===== config.mk =====
export PLATFORM = asap7
export DESIGN_NAME = mem_port_arbiter_flat
export DESIGN_NICKNAME = d
export VERILOG_FILES = /design/src/rtl/mem_port_arbiter_if.sv /design/src/rtl/mem_port_arbiter.sv /design/src/flat_wrapper.sv
export SDC_FILE = /design/constraint.sdc
export NUM_CORES = 1
export LEC_CHECK = 0
export BUFFER_PORTS_ARGS = -buffer_cell BUFx2_ASAP7_75t_R
export CAP_MARGIN = 10
export CORE_ASPECT_RATIO = 1.2
export CORE_MARGIN = 2
export CORE_UTILIZATION = 47
export CORNER = BC
export CTS_BUF_LIST = BUFx16f_ASAP7_75t_R
export DETAILED_ROUTE_END_ITERATION = 6
export HOLD_SLACK_MARGIN = 12.0
export PLACE_DENSITY = 0.79
export SYNTH_ARGS = -nofsm -noshare
export SYNTH_HDL_FRONTEND = slang
export SYNTH_SLANG_ARGS = --single-unit

===== constraint.sdc =====
# times in ps, capacitances in fF
create_clock -name clk -period 150 [get_ports clk]
set_input_delay 30 -clock clk [delete_from_list [all_inputs] [get_ports clk]]
set_output_delay 30 -clock clk [all_outputs]
set_load 2 [all_outputs]

===== src/rtl/mem_port_arbiter_if.sv =====
// Bundle for the arbiter: CPU fetch/data request channels, halt control and the memory port.
// Handshake: a requester raises *_req with stable address/data and holds it until its one-cycle
// *_ack; the ack cycle already samples req again, so req must drop there unless a back-to-back
// access is wanted. mem_en is a one-cycle strobe; read data must be valid MEM_LAT cycles later.
interface mem_port_arbiter_if #(
  parameter int ADDR_W = 8,
  parameter int DATA_W = 16
);
  logic              if_req;
  logic [ADDR_W-1:0] if_addr;
  logic              if_ack;
  logic [DATA_W-1:0] if_rdata;
  logic              d_req;
  logic              d_we;
  logic [ADDR_W-1:0] d_addr;
  logic [DATA_W-1:0] d_wdata;
  logic              d_ack;
  logic [DATA_W-1:0] d_rdata;
  logic              halt_req;
  logic              halted;
  logic              mem_en;
  logic              mem_we;
  logic [ADDR_W-1:0] mem_addr;
  logic [DATA_W-1:0] mem_wdata;
  logic [DATA_W-1:0] mem_rdata;

  modport slave (
    input  if_req, if_addr, d_req, d_we, d_addr, d_wdata, halt_req, mem_rdata,
    output if_ack, if_rdata, d_ack, d_rdata, halted, mem_en, mem_we, mem_addr, mem_wdata
  );

  modport master (
    output if_req, if_addr, d_req, d_we, d_addr, d_wdata, halt_req, mem_rdata,
    input  if_ack, if_rdata, d_ack, d_rdata, halted, mem_en, mem_we, mem_addr, mem_wdata
  );
endinterface


===== src/rtl/mem_port_arbiter.sv =====
// Fetch/data arbiter for a single-port memory: one transaction in flight, data priority with a
// fetch starvation guard, halt drain. Define ARB_PERF_CNT_EN to add grant/wait perf counters.
module mem_port_arbiter #(
  parameter int ADDR_W     = 8,
  parameter int DATA_W     = 16,
  parameter int MEM_LAT    = 2,
  parameter int STARVE_MAX = 3
) (
  input  logic                                clk,
  input  logic                                rst,
  mem_port_arbiter_if.slave                   bus,
`ifdef ARB_PERF_CNT_EN
  output logic [15:0]                         perf_if_grants,
  output logic [15:0]                         perf_d_grants,
  output logic [15:0]                         perf_wait_cycles,
`endif
  output logic [1:0]                          dbg_state,
  output logic [$clog2(STARVE_MAX+1)-1:0]     dbg_starve_cnt
);

  localparam int LAT_W = $clog2(MEM_LAT + 1);
  localparam int SW    = $clog2(STARVE_MAX + 1);
  localparam logic [LAT_W-1:0] LAT_LOAD = LAT_W'(MEM_LAT);
  localparam logic [SW-1:0]    STARVE_C = SW'(STARVE_MAX);

  typedef enum logic [1:0] {
    IDLE    = 2'd0,
    RD_WAIT = 2'd1,
    HALTED  = 2'd2
  } state_t;

  state_t              state_q, state_d;
  logic [LAT_W-1:0]    lat_q, lat_d;
  logic [SW-1:0]       starve_q, starve_d;
  logic                owner_q, owner_d;   // 1 = data stage owns the access
  logic                if_ack_q, if_ack_d;
  logic [DATA_W-1:0]   if_rdata_q, if_rdata_d;
  logic                d_ack_q, d_ack_d;
  logic [DATA_W-1:0]   d_rdata_q, d_rdata_d;
  logic                halted_q, halted_d;
  logic                mem_en_q, mem_en_d;
  logic                mem_we_q, mem_we_d;
  logic [ADDR_W-1:0]   mem_addr_q, mem_addr_d;
  logic [DATA_W-1:0]   mem_wdata_q, mem_wdata_d;
  logic                wr_pending;
  logic                grant_d;
  logic                grant_f;

  // A write strobed last cycle is acked now; no new grant may overlap that ack.
  assign wr_pending = mem_en_q & mem_we_q;

  always_comb begin
    state_d     = state_q;
    lat_d       = lat_q;
    starve_d    = starve_q;
    owner_d     = owner_q;
    if_ack_d    = 1'b0;
    if_rdata_d  = if_rdata_q;
    d_ack_d     = 1'b0;
    d_rdata_d   = d_rdata_q;
    halted_d    = halted_q;
    mem_en_d    = 1'b0;
    mem_we_d    = 1'b0;
    mem_addr_d  = mem_addr_q;
    mem_wdata_d = mem_wdata_q;
    grant_d     = 1'b0;
    grant_f     = 1'b0;

    case (state_q)
      IDLE: begin
        d_ack_d = wr_pending;
        if (bus.halt_req) begin
          state_d  = HALTED;
          halted_d = 1'b1;
        end else if (!wr_pending) begin
          grant_d = bus.d_req && (!bus.if_req || (starve_q < STARVE_C));
          grant_f = bus.if_req && !grant_d;
          if (grant_d) begin
            mem_en_d    = 1'b1;
            mem_we_d    = bus.d_we;
            mem_addr_d  = bus.d_addr;
            mem_wdata_d = bus.d_wdata;
            owner_d     = 1'b1;
          end else if (grant_f) begin
            mem_en_d    = 1'b1;
            mem_addr_d  = bus.if_addr;
            owner_d     = 1'b0;
          end
          if (grant_d && bus.if_req) begin
            if (starve_q != STARVE_C) starve_d = starve_q + 1'b1;
          end else if (grant_d || grant_f) begin
            starve_d = '0;
          end
          if (mem_en_d && !mem_we_d) begin
            state_d = RD_WAIT;
            lat_d   = LAT_LOAD;
          end
        end
      end

      RD_WAIT: begin
        if (lat_q == '0) begin
          if (owner_q) begin
            d_ack_d   = 1'b1;
            d_rdata_d = bus.mem_rdata;
          end else begin
            if_ack_d   = 1'b1;
            if_rdata_d = bus.mem_rdata;
          end
          // Halt requested while the read was in flight: freeze on the ack edge.
          if (bus.halt_req) begin
            state_d  = HALTED;
            halted_d = 1'b1;
          end else begin
            state_d = IDLE;
          end
        end else begin
          lat_d = lat_q - 1'b1;
        end
      end

      HALTED: begin
        halted_d = 1'b1;
      end

      default: begin
        state_d = IDLE;
      end
    endcase
  end

  always_ff @(posedge clk or posedge rst) begin
    if (rst) begin
      state_q     <= IDLE;
      lat_q       <= '0;
      starve_q    <= '0;
      owner_q     <= 1'b0;
      if_ack_q    <= 1'b0;
      if_rdata_q  <= '0;
      d_ack_q     <= 1'b0;
      d_rdata_q   <= '0;
      halted_q    <= 1'b0;
      mem_en_q    <= 1'b0;
      mem_we_q    <= 1'b0;
      mem_addr_q  <= '0;
      mem_wdata_q <= '0;
    end else begin
      state_q     <= state_d;
      lat_q       <= lat_d;
      starve_q    <= starve_d;
      owner_q     <= owner_d;
      if_ack_q    <= if_ack_d;
      if_rdata_q  <= if_rdata_d;
      d_ack_q     <= d_ack_d;
      d_rdata_q   <= d_rdata_d;
      halted_q    <= halted_d;
      mem_en_q    <= mem_en_d;
      mem_we_q    <= mem_we_d;
      mem_addr_q  <= mem_addr_d;
      mem_wdata_q <= mem_wdata_d;
    end
  end

  assign bus.if_ack    = if_ack_q;
  assign bus.if_rdata  = if_rdata_q;
  assign bus.d_ack     = d_ack_q;
  assign bus.d_rdata   = d_rdata_q;
  assign bus.halted    = halted_q;
  assign bus.mem_en    = mem_en_q;
  assign bus.mem_we    = mem_we_q;
  assign bus.mem_addr  = mem_addr_q;
  assign bus.mem_wdata = mem_wdata_q;
  assign dbg_state      = state_q;
  assign dbg_starve_cnt = starve_q;

`ifdef ARB_PERF_CNT_EN
  logic [15:0] perf_if_q, perf_if_d;
  logic [15:0] perf_dg_q, perf_dg_d;
  logic [15:0] perf_wait_q, perf_wait_d;
  logic        wait_now;

  always_comb begin
    wait_now    = (bus.if_req & ~if_ack_q) | (bus.d_req & ~d_ack_q);
    perf_if_d   = perf_if_q;
    perf_dg_d   = perf_dg_q;
    perf_wait_d = perf_wait_q;
    if (grant_f && (perf_if_q != 16'hFFFF))     perf_if_d   = perf_if_q + 16'd1;
    if (grant_d && (perf_dg_q != 16'hFFFF))     perf_dg_d   = perf_dg_q + 16'd1;
    if (wait_now && (perf_wait_q != 16'hFFFF))  perf_wait_d = perf_wait_q + 16'd1;
  end

  always_ff @(posedge clk or posedge rst) begin
    if (rst) begin
      perf_if_q   <= '0;
      perf_dg_q   <= '0;
      perf_wait_q <= '0;
    end else begin
      perf_if_q   <= perf_if_d;
      perf_dg_q   <= perf_dg_d;
      perf_wait_q <= perf_wait_d;
    end
  end

  assign perf_if_grants   = perf_if_q;
  assign perf_d_grants    = perf_dg_q;
  assign perf_wait_cycles = perf_wait_q;
`endif

endmodule

===== src/flat_wrapper.sv =====
// flat-port wrapper written by rule: the top's interface ports become plain ports
module mem_port_arbiter_flat 
#(
  parameter int ADDR_W     = 8,
  parameter int DATA_W     = 16,
  parameter int MEM_LAT    = 2,
  parameter int STARVE_MAX = 3
)
  (clk, rst, dbg_state, dbg_starve_cnt, bus_if_req, bus_if_addr, bus_d_req, bus_d_we, bus_d_addr, bus_d_wdata, bus_halt_req, bus_mem_rdata, bus_if_ack, bus_if_rdata, bus_d_ack, bus_d_rdata, bus_halted, bus_mem_en, bus_mem_we, bus_mem_addr, bus_mem_wdata);
  mem_port_arbiter_if #(.ADDR_W(ADDR_W), .DATA_W(DATA_W)) bus_i ();
  input  logic clk;
  input  logic rst;
  output logic [1:0] dbg_state;
  output logic [$clog2(STARVE_MAX+1)-1:0] dbg_starve_cnt;
  input wire logic [$bits(bus_i.if_req)-1:0] bus_if_req;
  input wire logic [$bits(bus_i.if_addr)-1:0] bus_if_addr;
  input wire logic [$bits(bus_i.d_req)-1:0] bus_d_req;
  input wire logic [$bits(bus_i.d_we)-1:0] bus_d_we;
  input wire logic [$bits(bus_i.d_addr)-1:0] bus_d_addr;
  input wire logic [$bits(bus_i.d_wdata)-1:0] bus_d_wdata;
  input wire logic [$bits(bus_i.halt_req)-1:0] bus_halt_req;
  input wire logic [$bits(bus_i.mem_rdata)-1:0] bus_mem_rdata;
  output wire logic [$bits(bus_i.if_ack)-1:0] bus_if_ack;
  output wire logic [$bits(bus_i.if_rdata)-1:0] bus_if_rdata;
  output wire logic [$bits(bus_i.d_ack)-1:0] bus_d_ack;
  output wire logic [$bits(bus_i.d_rdata)-1:0] bus_d_rdata;
  output wire logic [$bits(bus_i.halted)-1:0] bus_halted;
  output wire logic [$bits(bus_i.mem_en)-1:0] bus_mem_en;
  output wire logic [$bits(bus_i.mem_we)-1:0] bus_mem_we;
  output wire logic [$bits(bus_i.mem_addr)-1:0] bus_mem_addr;
  output wire logic [$bits(bus_i.mem_wdata)-1:0] bus_mem_wdata;
  assign bus_i.if_req = bus_if_req;
  assign bus_i.if_addr = bus_if_addr;
  assign bus_i.d_req = bus_d_req;
  assign bus_i.d_we = bus_d_we;
  assign bus_i.d_addr = bus_d_addr;
  assign bus_i.d_wdata = bus_d_wdata;
  assign bus_i.halt_req = bus_halt_req;
  assign bus_i.mem_rdata = bus_mem_rdata;
  assign bus_if_ack = bus_i.if_ack;
  assign bus_if_rdata = bus_i.if_rdata;
  assign bus_d_ack = bus_i.d_ack;
  assign bus_d_rdata = bus_i.d_rdata;
  assign bus_halted = bus_i.halted;
  assign bus_mem_en = bus_i.mem_en;
  assign bus_mem_we = bus_i.mem_we;
  assign bus_mem_addr = bus_i.mem_addr;
  assign bus_mem_wdata = bus_i.mem_wdata;
  mem_port_arbiter #(.ADDR_W(ADDR_W), .DATA_W(DATA_W), .MEM_LAT(MEM_LAT), .STARVE_MAX(STARVE_MAX)) u_core (.clk(clk), .rst(rst), .bus(bus_i), .dbg_state(dbg_state), .dbg_starve_cnt(dbg_starve_cnt));
endmodule

# ---- After elaboration in Yosys (flattened, before gate mapping)
# Index checks and enable logic that the tools add are counted.
dict set report totals {
  ff_bits 68
  latch_bits 0
  ramBits 0
  rom_bits 0
  in_bits 54
  out_inout_bits 65
  elab_cells 97
  memories 0
}
dict set report op_classes {
  addsub 2
  n_mul 0
  n_div 0
  n_lt_le_gt_ge 1
  n_eq_ne 11
  shift 0
  mux 42
  bitwise_logic 5
  reduce_logical 23
}
# cell count
set op_table {}
lappend op_table {{1-bit 2-to-1 mux} 24}
lappend op_table {{2-bit 2-to-1 mux} 12}
lappend op_table {{8-bit 2-to-1 mux} 2}
lappend op_table {{4-bit AND reduction} 3}
lappend op_table {{2-bit != test (second input constant)} 5}
lappend op_table {{5-bit AND reduction} 2}
lappend op_table {{2-bit one-hot mux with 3 select lines} 1}
lappend op_table {{3-bit AND reduction} 2}
lappend op_table {{2-bit nonzero test} 3}
lappend op_table {{1-bit logical AND} 4}
lappend op_table {{2-bit logical NOT} 2}
lappend op_table {{2-bit by 1-bit != test with 1-bit output (second input constant)} 2}
lappend op_table {{1-bit NOT} 4}
lappend op_table {{2-bit one-hot mux with 2 select lines} 1}
lappend op_table {{1-bit logical NOT} 3}
lappend op_table {{3-bit by 2-bit != test with 1-bit output (second input constant)} 1}
lappend op_table {{3-bit != test (second input constant)} 1}
lappend op_table {{1-bit one-hot mux with 3 select lines} 1}
lappend op_table {{3-bit nonzero test} 1}
lappend op_table {{2-bit by 1-bit adder with 2-bit output (second input constant)} 1}
lappend op_table {{2-bit by 1-bit == test with 1-bit output (second input constant)} 1}
lappend op_table {{2-bit == test (second input constant)} 1}
lappend op_table {{1-bit logical OR} 2}
lappend op_table {{2-bit < comparator (second input constant)} 1}
lappend op_table {{4 further kinds} 4}

# ---- Longest topological paths before layout
# Gate-level depths: netlist of the first run.
dict set report depth {
  ltp_word 15
  mapped_depth 7
  ltp_nobuf 4
}

# ---- Worst setup path before layout of the first run
# OpenSTA, ideal clock, no wires.
dict set report synth_timing {
  path_type {flip-flop to flip-flop}
  start {register u_core.state_q[0], in the netlist u_core.dbg_state[0]}
  end {register u_core.mem_addr_q[0], in the netlist u_core.bus.mem_addr[0]}
  setup_time_ps 14.7
  arrival_time_ps 155.8
  required_ps 135.3
  slack_ps -20.5
  path_stages_with_launch 7
  synth_period_minus_slack_ps 170.5
  cell_sequence {DFFASRHQNx1 -> BUFx6f -> OA211x2 -> NAND3x1 -> BUFx6f -> AO21x1 -> OA22x2}
}
dict set report synth_via {
  elab_chain_len 2
}
# element line
set synth_lines {}
lappend synth_lines {{start: declaration} mem_port_arbiter.sv:32} ;# state_t state_q, state_d;
lappend synth_lines {{start signal: assignment} mem_port_arbiter.sv:148} ;# state_q <= state_d;
lappend synth_lines {{2-bit logical NOT} mem_port_arbiter.sv:69} ;# case (state_q)
lappend synth_lines {{4-bit AND reduction (no source line)} --}
lappend synth_lines {{end signal: assignment} mem_port_arbiter.sv:159} ;# mem_addr_q <= mem_addr_d;
lappend synth_lines {{end: declaration} mem_port_arbiter.sv:43} ;# logic [ADDR_W-1:0] mem_addr_q, mem_addr_d;
# Every way passes these cells.
# A chain may end at the register's enable or synchronous reset.

# ---- Worst setup path after layout of the first run
dict set report layout_timing {
  start {register u_core.state_q[1], in the netlist u_core.dbg_state[1]}
  end {register u_core.mem_addr_q[4], in the netlist u_core.bus.mem_addr[4]}
}
# The elaborated chain is that of the path after synthesis.

==> key figures, run 1 <==
Run status
  • Status: complete, but fails checks
  • Violations in the final reports: setup timing

Drt
  • Starting DRC count in detailed routing: 111
  • Number of vias after detailed routing: 3,717
  • Antenna violation net count after detailed routing: 0
  • DRC violation count after routing: 0
  • 1st-pass router iterations: 2
  • Vias per cell: approximately 5.8
  • Routed wire length: 1.238 mm
  • Average wire per cell in the routed design: between 1.5 and 2 µm

Finish
  • Number of fill cells in the layout: between 400 and 500
  • Layout cell share with drive strength beyond 1: 0.5506
  • Sequential cell area: 25.78 µm²
  • Number of nets in the layout: 612
  • Area occupied by multi-input gates: 17.42 µm²
  • P&R area growth vs syn: 49.98%
  • Utilization after layout: 0.7369
  • Antenna diode count: 0

Yosys
  • Most common cell in the synthesized netlist: INVx1_ASAP7_75t_R
  • Fraction of synthesized cell area taken by the top area cell type: 0.5558
  • Proportion of register bits with asynchronous set or reset after synthesis: 1.000
  • Netlist area before placement: 46.38 µm²
  • Fraction of the yosys area taken by sequential cells: 0.5558
  • Dominant synthesized flop cell: DFFASRHQNx1_ASAP7_75t_R
  • Cell count after synthesis: roughly 310
  • Post-synthesis register bit count: a little under 70
  • Leading post-synthesis cells by cell area: DFFASRHQNx1_ASAP7_75t_R 56%, OA21x2_ASAP7_75t_R 11%, INVx1_ASAP7_75t_R 6.8%
  • Warnings, synthesis: 1
  • Mean instance size in the synthesized netlist: roughly 0.15 µm²
  • Synth top cells by count: 72 x INVx1_ASAP7_75t_R, 68 x DFFASRHQNx1_ASAP7_75t_R, 48 x OA21x2_ASAP7_75t_R
  • Largest area contributor in the netlist: DFFASRHQNx1_ASAP7_75t_R
  • Distinct cell type count after synthesis: 33

Die
  • Count of pins on the block boundary: 119
  • Rows: 39
  • Die H: between 10 and 15 µm
  • Die Width: around 13 µm
  • Effective utilization at floorplan: 0.4913
  • Full die area: ~190 µm²
  • Area of the core region: approximately 94 µm²

Clock network
  • Skew-Pair Late Insertion Delay: 37 ps
  • Maximum count of clock buffers along a single path: 2
  • Clk root buf: BUFx16f_ASAP7_75t_R
  • TritonCTS clock tree: built
  • Clk pin slew, worst setup/hold paths: 8 ps
  • H-tree depth: 3
  • Number of buffers created by CTS: 9
  • Number of sinks driven by the clock tree: 68

Power
  • Areal power density over the cells: 31,430 mW/mm²
  • Leak Pwr: 0.04081 µW
  • Final total power: around 2200 µW
  • VDD IR-drop max: 11.88 mV

Timing
  • Number of failing hold endpoints at the final stage: 0
  • Clock period minus final worst setup slack: 174.3 ps
  • Max Fclk: 5.736 GHz
  • Fraction of the cycle the final worst path needs: 1.162
  • Unrepaired setup endpoints after global routing: yes
  • Max_slew headroom: 0.7494
  • Transition at the pin with the smallest max-transition slack: around 80 ps
  • PnR worst setup slack: -24.34 ps
  • Setup skew after layout: 2.847 ps
  • Sum of negative setup slack: -969.5 ps
  • Max-slew violation total from the final report: 0
  • Count of final setup violators: 67

Setup path
  • CP bufs+invs: 0
  • Slowest stage cell, crit path: DFFASRHQNx1_ASAP7_75t_R
  • Critical path startpoint category: flop
  • Crit Path Category: flop to flop
  • CP endpoint kind: flop
  • Data arrival, critical path: ~200 ps
  • Maximum fanout encountered on the critical timing path: 6
  • Critical Path Max Stage Delay: 49 ps
  • Largest delay contributor family on the critical path: compound AO/OA/AOI/OAI gates
  • Endpoint required time on the critical path: 172 ps
  • List of cells traversed by the critical path: OA211x2, NAND3x2, AO21x1, OA22x2

Job
  • Number of max-cap violations: 0

Global route
  • Global-route usage over all layers: 0.07483
  • Maximum number of pins on one net before global-route repair: 31
  • Number of global-route vias before repair: around 3,500
  • Global-route wire length before repair: ~1.9 mm
  • Total congestion overflow after global routing: 0

Min path
  • Min-delay worst type: input port to async pin

Place
  • Post-place setup slack: -20.02 ps
  • Number of port buffers: 118
  • HPWL Detailed: 865.1 µm
  • Routability Congestion: 0.5379
==> metrics by stage <==
step                instance area (µm²)  hold slack, ps  std cells
floorplan                         49.81           28.79        381
global placement                  60.78           41.47        582
detailed placement                60.78           41.70        582
CTS                               67.30           14.70        630
global route                      69.56           15.82        641
finish                            69.56           15.62        641
==> final timing paths <==
| path | startpoint | endpoint | slack (ps) | cells past startpoint |
|---|---|---|---|---|
| max in group asynchronous | rst | u_core.bus.mem_addr[5] | 83 | 4 |
| min in group clk | bus_d_we | u_core.bus.mem_we | 18 | 3 |
| setup / recovery | u_core.dbg_state[1] | u_core.bus.mem_addr[4] | -24 | 4 |
| hold / removal | rst | u_core.bus.d_rdata[4] | 16 | 3 |
| hold reg to reg | u_core.bus.d_rdata[4] | u_core.bus.d_rdata[4] | 49 | 2 |
| setup reg to reg | u_core.dbg_state[1] | u_core.bus.mem_addr[4] | -24 | 4 |
==> state kept, by name (all words and copies together), names as in the netlist, 2 cells and up <==
name and count:
u_core.bus.d_rdata 16, u_core.bus.mem_wdata 16, u_core.dbg_state 2, u_core.dbg_starve_cnt 2, u_core.bus.mem_addr 8, u_core.bus.if_rdata 16
u_core.lat_q 2
==> layer usage <==
metal / track usage / wire length [µm]
M2: 0.1517 / 416
M7: 0 / 0
M6: 0 / 0
M5: 0.02876 / 57
M4: 0.05059 / 185
M3: 0.1397 / 579
==> final cells by class <==
cell class,instances,share of cell area
clock buffer,9,0.04150
tap,78,0.03270
inverter,74,0.05009
multi-input combinational,160,0.2505
tie,68,0.04276
clock inverter,7,0.005240
sequential,68,0.3706
timing repair buffer,177,0.2067
==> worst register-to-register path, delay by kind of cell (launching register included) <==
family           cells  stage delay (ps)
AO/OA/AOI/OAI        3               82
AND/OR/NAND/NOR      1               30
flip-flops           1               49
==> cell families (layout without fill, tap and decap cells) <==
logic type             Yosys count  after routing  share of synthesized area
flip-flops                      68             68                     0.5558
buffers and inverters           88            267                     0.1063
AND/OR/NAND/NOR                 80             83                     0.1588
AO/OA/AOI/OAI                   77             77                     0.1782
other                            1             68                  0.0009431
==> cell usage in the layout (no fill, tap or decap), drive strengths merged, types with 2 or more instances in the layout <==
cell / n
BUF: 186
INV: 81
DFFASRHQN: 68
TIEHI: 68
OA21: 48
NAND2: 22
OR2: 19
OR3: 17
AND2: 13
AO21: 12
OA22: 9
AND3: 3
AND4: 3
OR4: 2
OAI21: 2
NAND3: 2
==> where the power goes <==
part | internal [µW] | switching [µW]
Clock | 556 | 300
Combinational | 303 | 299
Sequential | 687 | 42.2
==> repair_timing <==
item,4_1_cts,5_1_grt
setup buffers,8,10
pin swaps,10,29
cloned,5,2
setup endpoints to repair,66,69
gates resized for setup,29,24
endpoints found under the hold margin,32,0
hold buffers,19,0
No activity file was read; power rests on OpenSTA's default activity.
==> run 2, diff against run 1 <==
--- a/config.mk
+++ b/config.mk
@@ -6,15 +6,16 @@
 export NUM_CORES = 1
 export LEC_CHECK = 0
 export BUFFER_PORTS_ARGS = -buffer_cell BUFx2_ASAP7_75t_R
-export CAP_MARGIN = 10
+export CAP_MARGIN = 25
 export CORE_ASPECT_RATIO = 1.2
 export CORE_MARGIN = 2
 export CORE_UTILIZATION = 47
 export CORNER = BC
 export CTS_BUF_LIST = BUFx16f_ASAP7_75t_R
 export DETAILED_ROUTE_END_ITERATION = 6
+export GPL_TIMING_DRIVEN = 0
 export HOLD_SLACK_MARGIN = 12.0
-export PLACE_DENSITY = 0.79
+export PLACE_DENSITY = 0.82
 export SYNTH_ARGS = -nofsm -noshare
 export SYNTH_HDL_FRONTEND = slang
 export SYNTH_SLANG_ARGS = --single-unit
==> key figures, run 2 (synthesis results as in run 1) <==
Timing
  • Unrepaired setup endpoints after global routing: yes (unchanged)
  • Setup skew after layout: 2.404 ps (was 2.847 ps)
  • Max_slew headroom: 0.8304 (was 0.7494)
  • Max Fclk: 5.727 GHz (was 5.736 GHz)
  • Worst hold slack: 13.32 ps (was 15.62 ps)
  • Fraction of the cycle the final worst path needs: 1.164 (was 1.162)
  • Number of failing hold endpoints at the final stage: 0 (unchanged)
  • Transition at the pin with the smallest max-transition slack: 54.27 ps (was 80.19 ps)
  • Count of final setup violators: 67 (unchanged)
  • Clock period minus final worst setup slack: 174.6 ps (was 174.3 ps)
  • Max-slew violation total from the final report: 0 (unchanged)
  • PnR worst setup slack: -24.61 ps (was -24.34 ps)

Power
  • Areal power density over the cells: 30,270 mW/mm² (was 31,430 mW/mm²)
  • Leak Pwr: 0.04603 µW (was 0.04081 µW)
  • Final total power: 2175 µW (was 2186 µW)
  • VDD IR-drop max: 10.58 mV (was 11.88 mV)

Setup path
  • Worst Setup EP: u_core.bus.mem_addr[3] (was u_core.bus.mem_addr[4])
  • FF-to-FF End: u_core.bus.mem_addr[3] (was u_core.bus.mem_addr[4])
  • Endpoint required time on the critical path: 172 ps (about the same)
  • Crit Path Category: flop to flop (unchanged)
  • CP endpoint kind: flop (unchanged)
  • Cell count of the worst reg-to-reg path: 6 (was 4)
  • Start point of the critical path: u_core.dbg_state[1] (unchanged)
  • Data arrival, critical path: 196 ps (about the same)
  • Flop-to-flop setup slack: -25 ps (was -24 ps)
  • Critical path startpoint category: flop (unchanged)
  • Origin of the critical flop-to-flop path: u_core.dbg_state[1] (unchanged)
  • Maximum fanout encountered on the critical timing path: 5 (was 6)

Clock network
  • Number of sinks driven by the clock tree: 68 (unchanged)
  • Number of buffers created by CTS: 9 (unchanged)
  • H-tree depth: 3 (unchanged)
  • TritonCTS clock tree: built (unchanged)
  • Clk pin slew, worst setup/hold paths: 8 ps (about the same)
  • Maximum count of clock buffers along a single path: 2 (unchanged)
  • Clk root buf: BUFx16f_ASAP7_75t_R (unchanged)
  • Skew-Pair Late Insertion Delay: 36 ps (was 37 ps)

Finish
  • Antenna diode count: 0 (unchanged)
  • Layout cell share with drive strength beyond 1: 0.5594 (was 0.5506)
  • Number of nets in the layout: 622 (was 612)
  • Commonest non-fill, non-tap cell in the layout: BUFx2_ASAP7_75t_R (unchanged)
  • Utilization after layout: 0.7612 (was 0.7369)
  • Commonest non-fill, non-tap cells in the layout: 134 x BUFx2_ASAP7_75t_R, 68 x INVx1_ASAP7_75t_R, 68 x DFFASRHQNx1_ASAP7_75t_R, 68 x TIEHIx1_ASAP7_75t_R, 48 x OA21x2_ASAP7_75t_R (was 132 x BUFx2_ASAP7_75t_R, 70 x INVx1_ASAP7_75t_R, 68 x DFFASRHQNx1_ASAP7_75t_R, 68 x TIEHIx1_ASAP7_75t_R, 48 x OA21x2_ASAP7_75t_R)
  • P&R area growth vs syn: 54.92% (was 49.98%)

Run status
  • Status: complete, but fails checks (unchanged)
  • Violations in the final reports: setup timing (unchanged)

Drt
  • Number of vias after detailed routing: 3,732 (was 3,717)
  • Starting DRC count in detailed routing: 113 (was 111)
  • Antenna violation net count after detailed routing: 0 (unchanged)
  • Vias per cell: 5.742 (was 5.799)
  • Wire length on M4: 180 µm (was 185 µm)
  • Routed wire length: 1.214 mm (was 1.238 mm)
  • Average wire per cell in the routed design: 1.868 µm (was 1.931 µm)
  • Length of routed wiring on M2: 397 µm (was 416 µm)
  • 1st-pass router iterations: 4 (was 2)
  • Top routing layer in use: M5 (unchanged)
  • DRC violation count after routing: 0 (unchanged)
  • Routed M3 length: 578 µm (was 579 µm)

Die
  • Die Width: 13.07 µm (unchanged)
  • Area of the core region: 94.39 µm² (unchanged)
  • Full die area: 194.5 µm² (unchanged)
  • Rows: 39 (unchanged)
  • Die H: 14.88 µm (unchanged)
  • Count of pins on the block boundary: 119 (unchanged)
  • Effective utilization at floorplan: 0.4913 (unchanged)

Job
  • Number of max-cap violations: 0 (unchanged)

Min path
  • Min-delay worst type: input port to async pin (unchanged)

Global route
  • Maximum number of pins on one net before global-route repair: 69 (was 31)
  • Number of global-route vias before repair: 3,660 (was 3,533)
  • Global-route usage over all layers: 0.07520 (was 0.07483)
  • Total congestion overflow after global routing: 0 (unchanged)
  • Global-route wire length before repair: 1.879 mm (was 1.862 mm)

Place
  • Number of port buffers: 118 (unchanged)
  • Post-place setup slack: -27.68 ps (was -20.02 ps)
  • Routability Congestion: 0.5521 (was 0.5379)
  • HPWL Detailed: 854 µm (was 865.1 µm)
==> run 2: cell count changes in the layout (fill, tap and decap cells not counted), moves of 2 or more <==
| cell | delta |
|---|---|
| INVx1_ASAP7_75t_R | -2 |
| BUFx6f_ASAP7_75t_R | +9 |
| BUFx2_ASAP7_75t_R | +2 |
| INVx5_ASAP7_75t_R | -2 |
| BUFx3_ASAP7_75t_R | -7 |
| INVx2_ASAP7_75t_R | +2 |
| BUFx12f_ASAP7_75t_R | +5 |
| BUFx16f_ASAP7_75t_R | +2 |
==> run 2: timing repair <==
item | in CTS | in global routing
pin swaps | 9 | 8
setup buffers | 22 | 11
setup endpoints to repair | 66 | 69
cloned | 3 | 2
gates resized for setup | 47 | 19
hold buffers | 18 | 1
endpoints found under the hold margin | 18 | 11
==> run 2: stage by stage <==
stage / instance area, µm² / instances / setup TNS [ps]
5_1_grt: 71.85 / 650 / -1529
4_1_cts: 69.46 / 635 / -1128
3_5_place_dp: 60.68 / 577 / -1220
6_report: 71.85 / 650 / -1228
2_1_floorplan: 49.81 / 381 / -723.9
3_3_place_gp: 60.68 / 577 / -1175
==> run 2: per-layer routing <==
metal  global-route usage  vias up
M6                      0        0
M7                      0        -
M2                 0.1435     1992
M3                 0.1486      260
M4                0.04830       58
M5                0.02999        0
M1                      -     1422
==> run 2: how the worst min path moves through the flow <==
stage,start,endpoint,slack (ps),cells after the start
after global routing,rst,u_core.bus.mem_wdata[11],14,3
after floorplan,bus_d_we,u_core.bus.mem_we,29,1
final,rst,u_core.bus.mem_wdata[11],13,3
after global placement,bus_d_we,u_core.bus.mem_we,42,2
after CTS,bus_d_we,u_core.bus.mem_we,15,3
after detailed placement,bus_d_we,u_core.bus.mem_we,42,2
==> run 2: report_power, final <==
group	internal (µW)	switching, µW
Sequential	687	40.4
Clock	554	297
Combinational	304	292
Total	1540	630
==> run 2: layout make-up <==
class / instances / area (µm²)
fillers: 437 / 22.54
repair buffers: 175 / 14.92
flip-flops and latches: 68 / 25.78
inverters: 74 / 3.470
tie cells: 68 / 2.974
clock inverters: 6 / 0.3208
well taps: 78 / 2.274
clock buffers: 9 / 2.887
plain buffers: 14 / 2.377
multi-input cells: 157 / 16.77
repair inverters: 1 / 0.08748
==> run 2: critical path, cell delays in order (launching register included) <==
cell and delay, ps:
DFFASRHQNx1_ASAP7_75t_R 41, BUFx6f_ASAP7_75t_R 17, OA211x2_ASAP7_75t_R 34, NAND3x2_ASAP7_75t_R 22, BUFx6f_ASAP7_75t_R 17, AO21x1_ASAP7_75t_R 11
OA22x2_ASAP7_75t_R 16
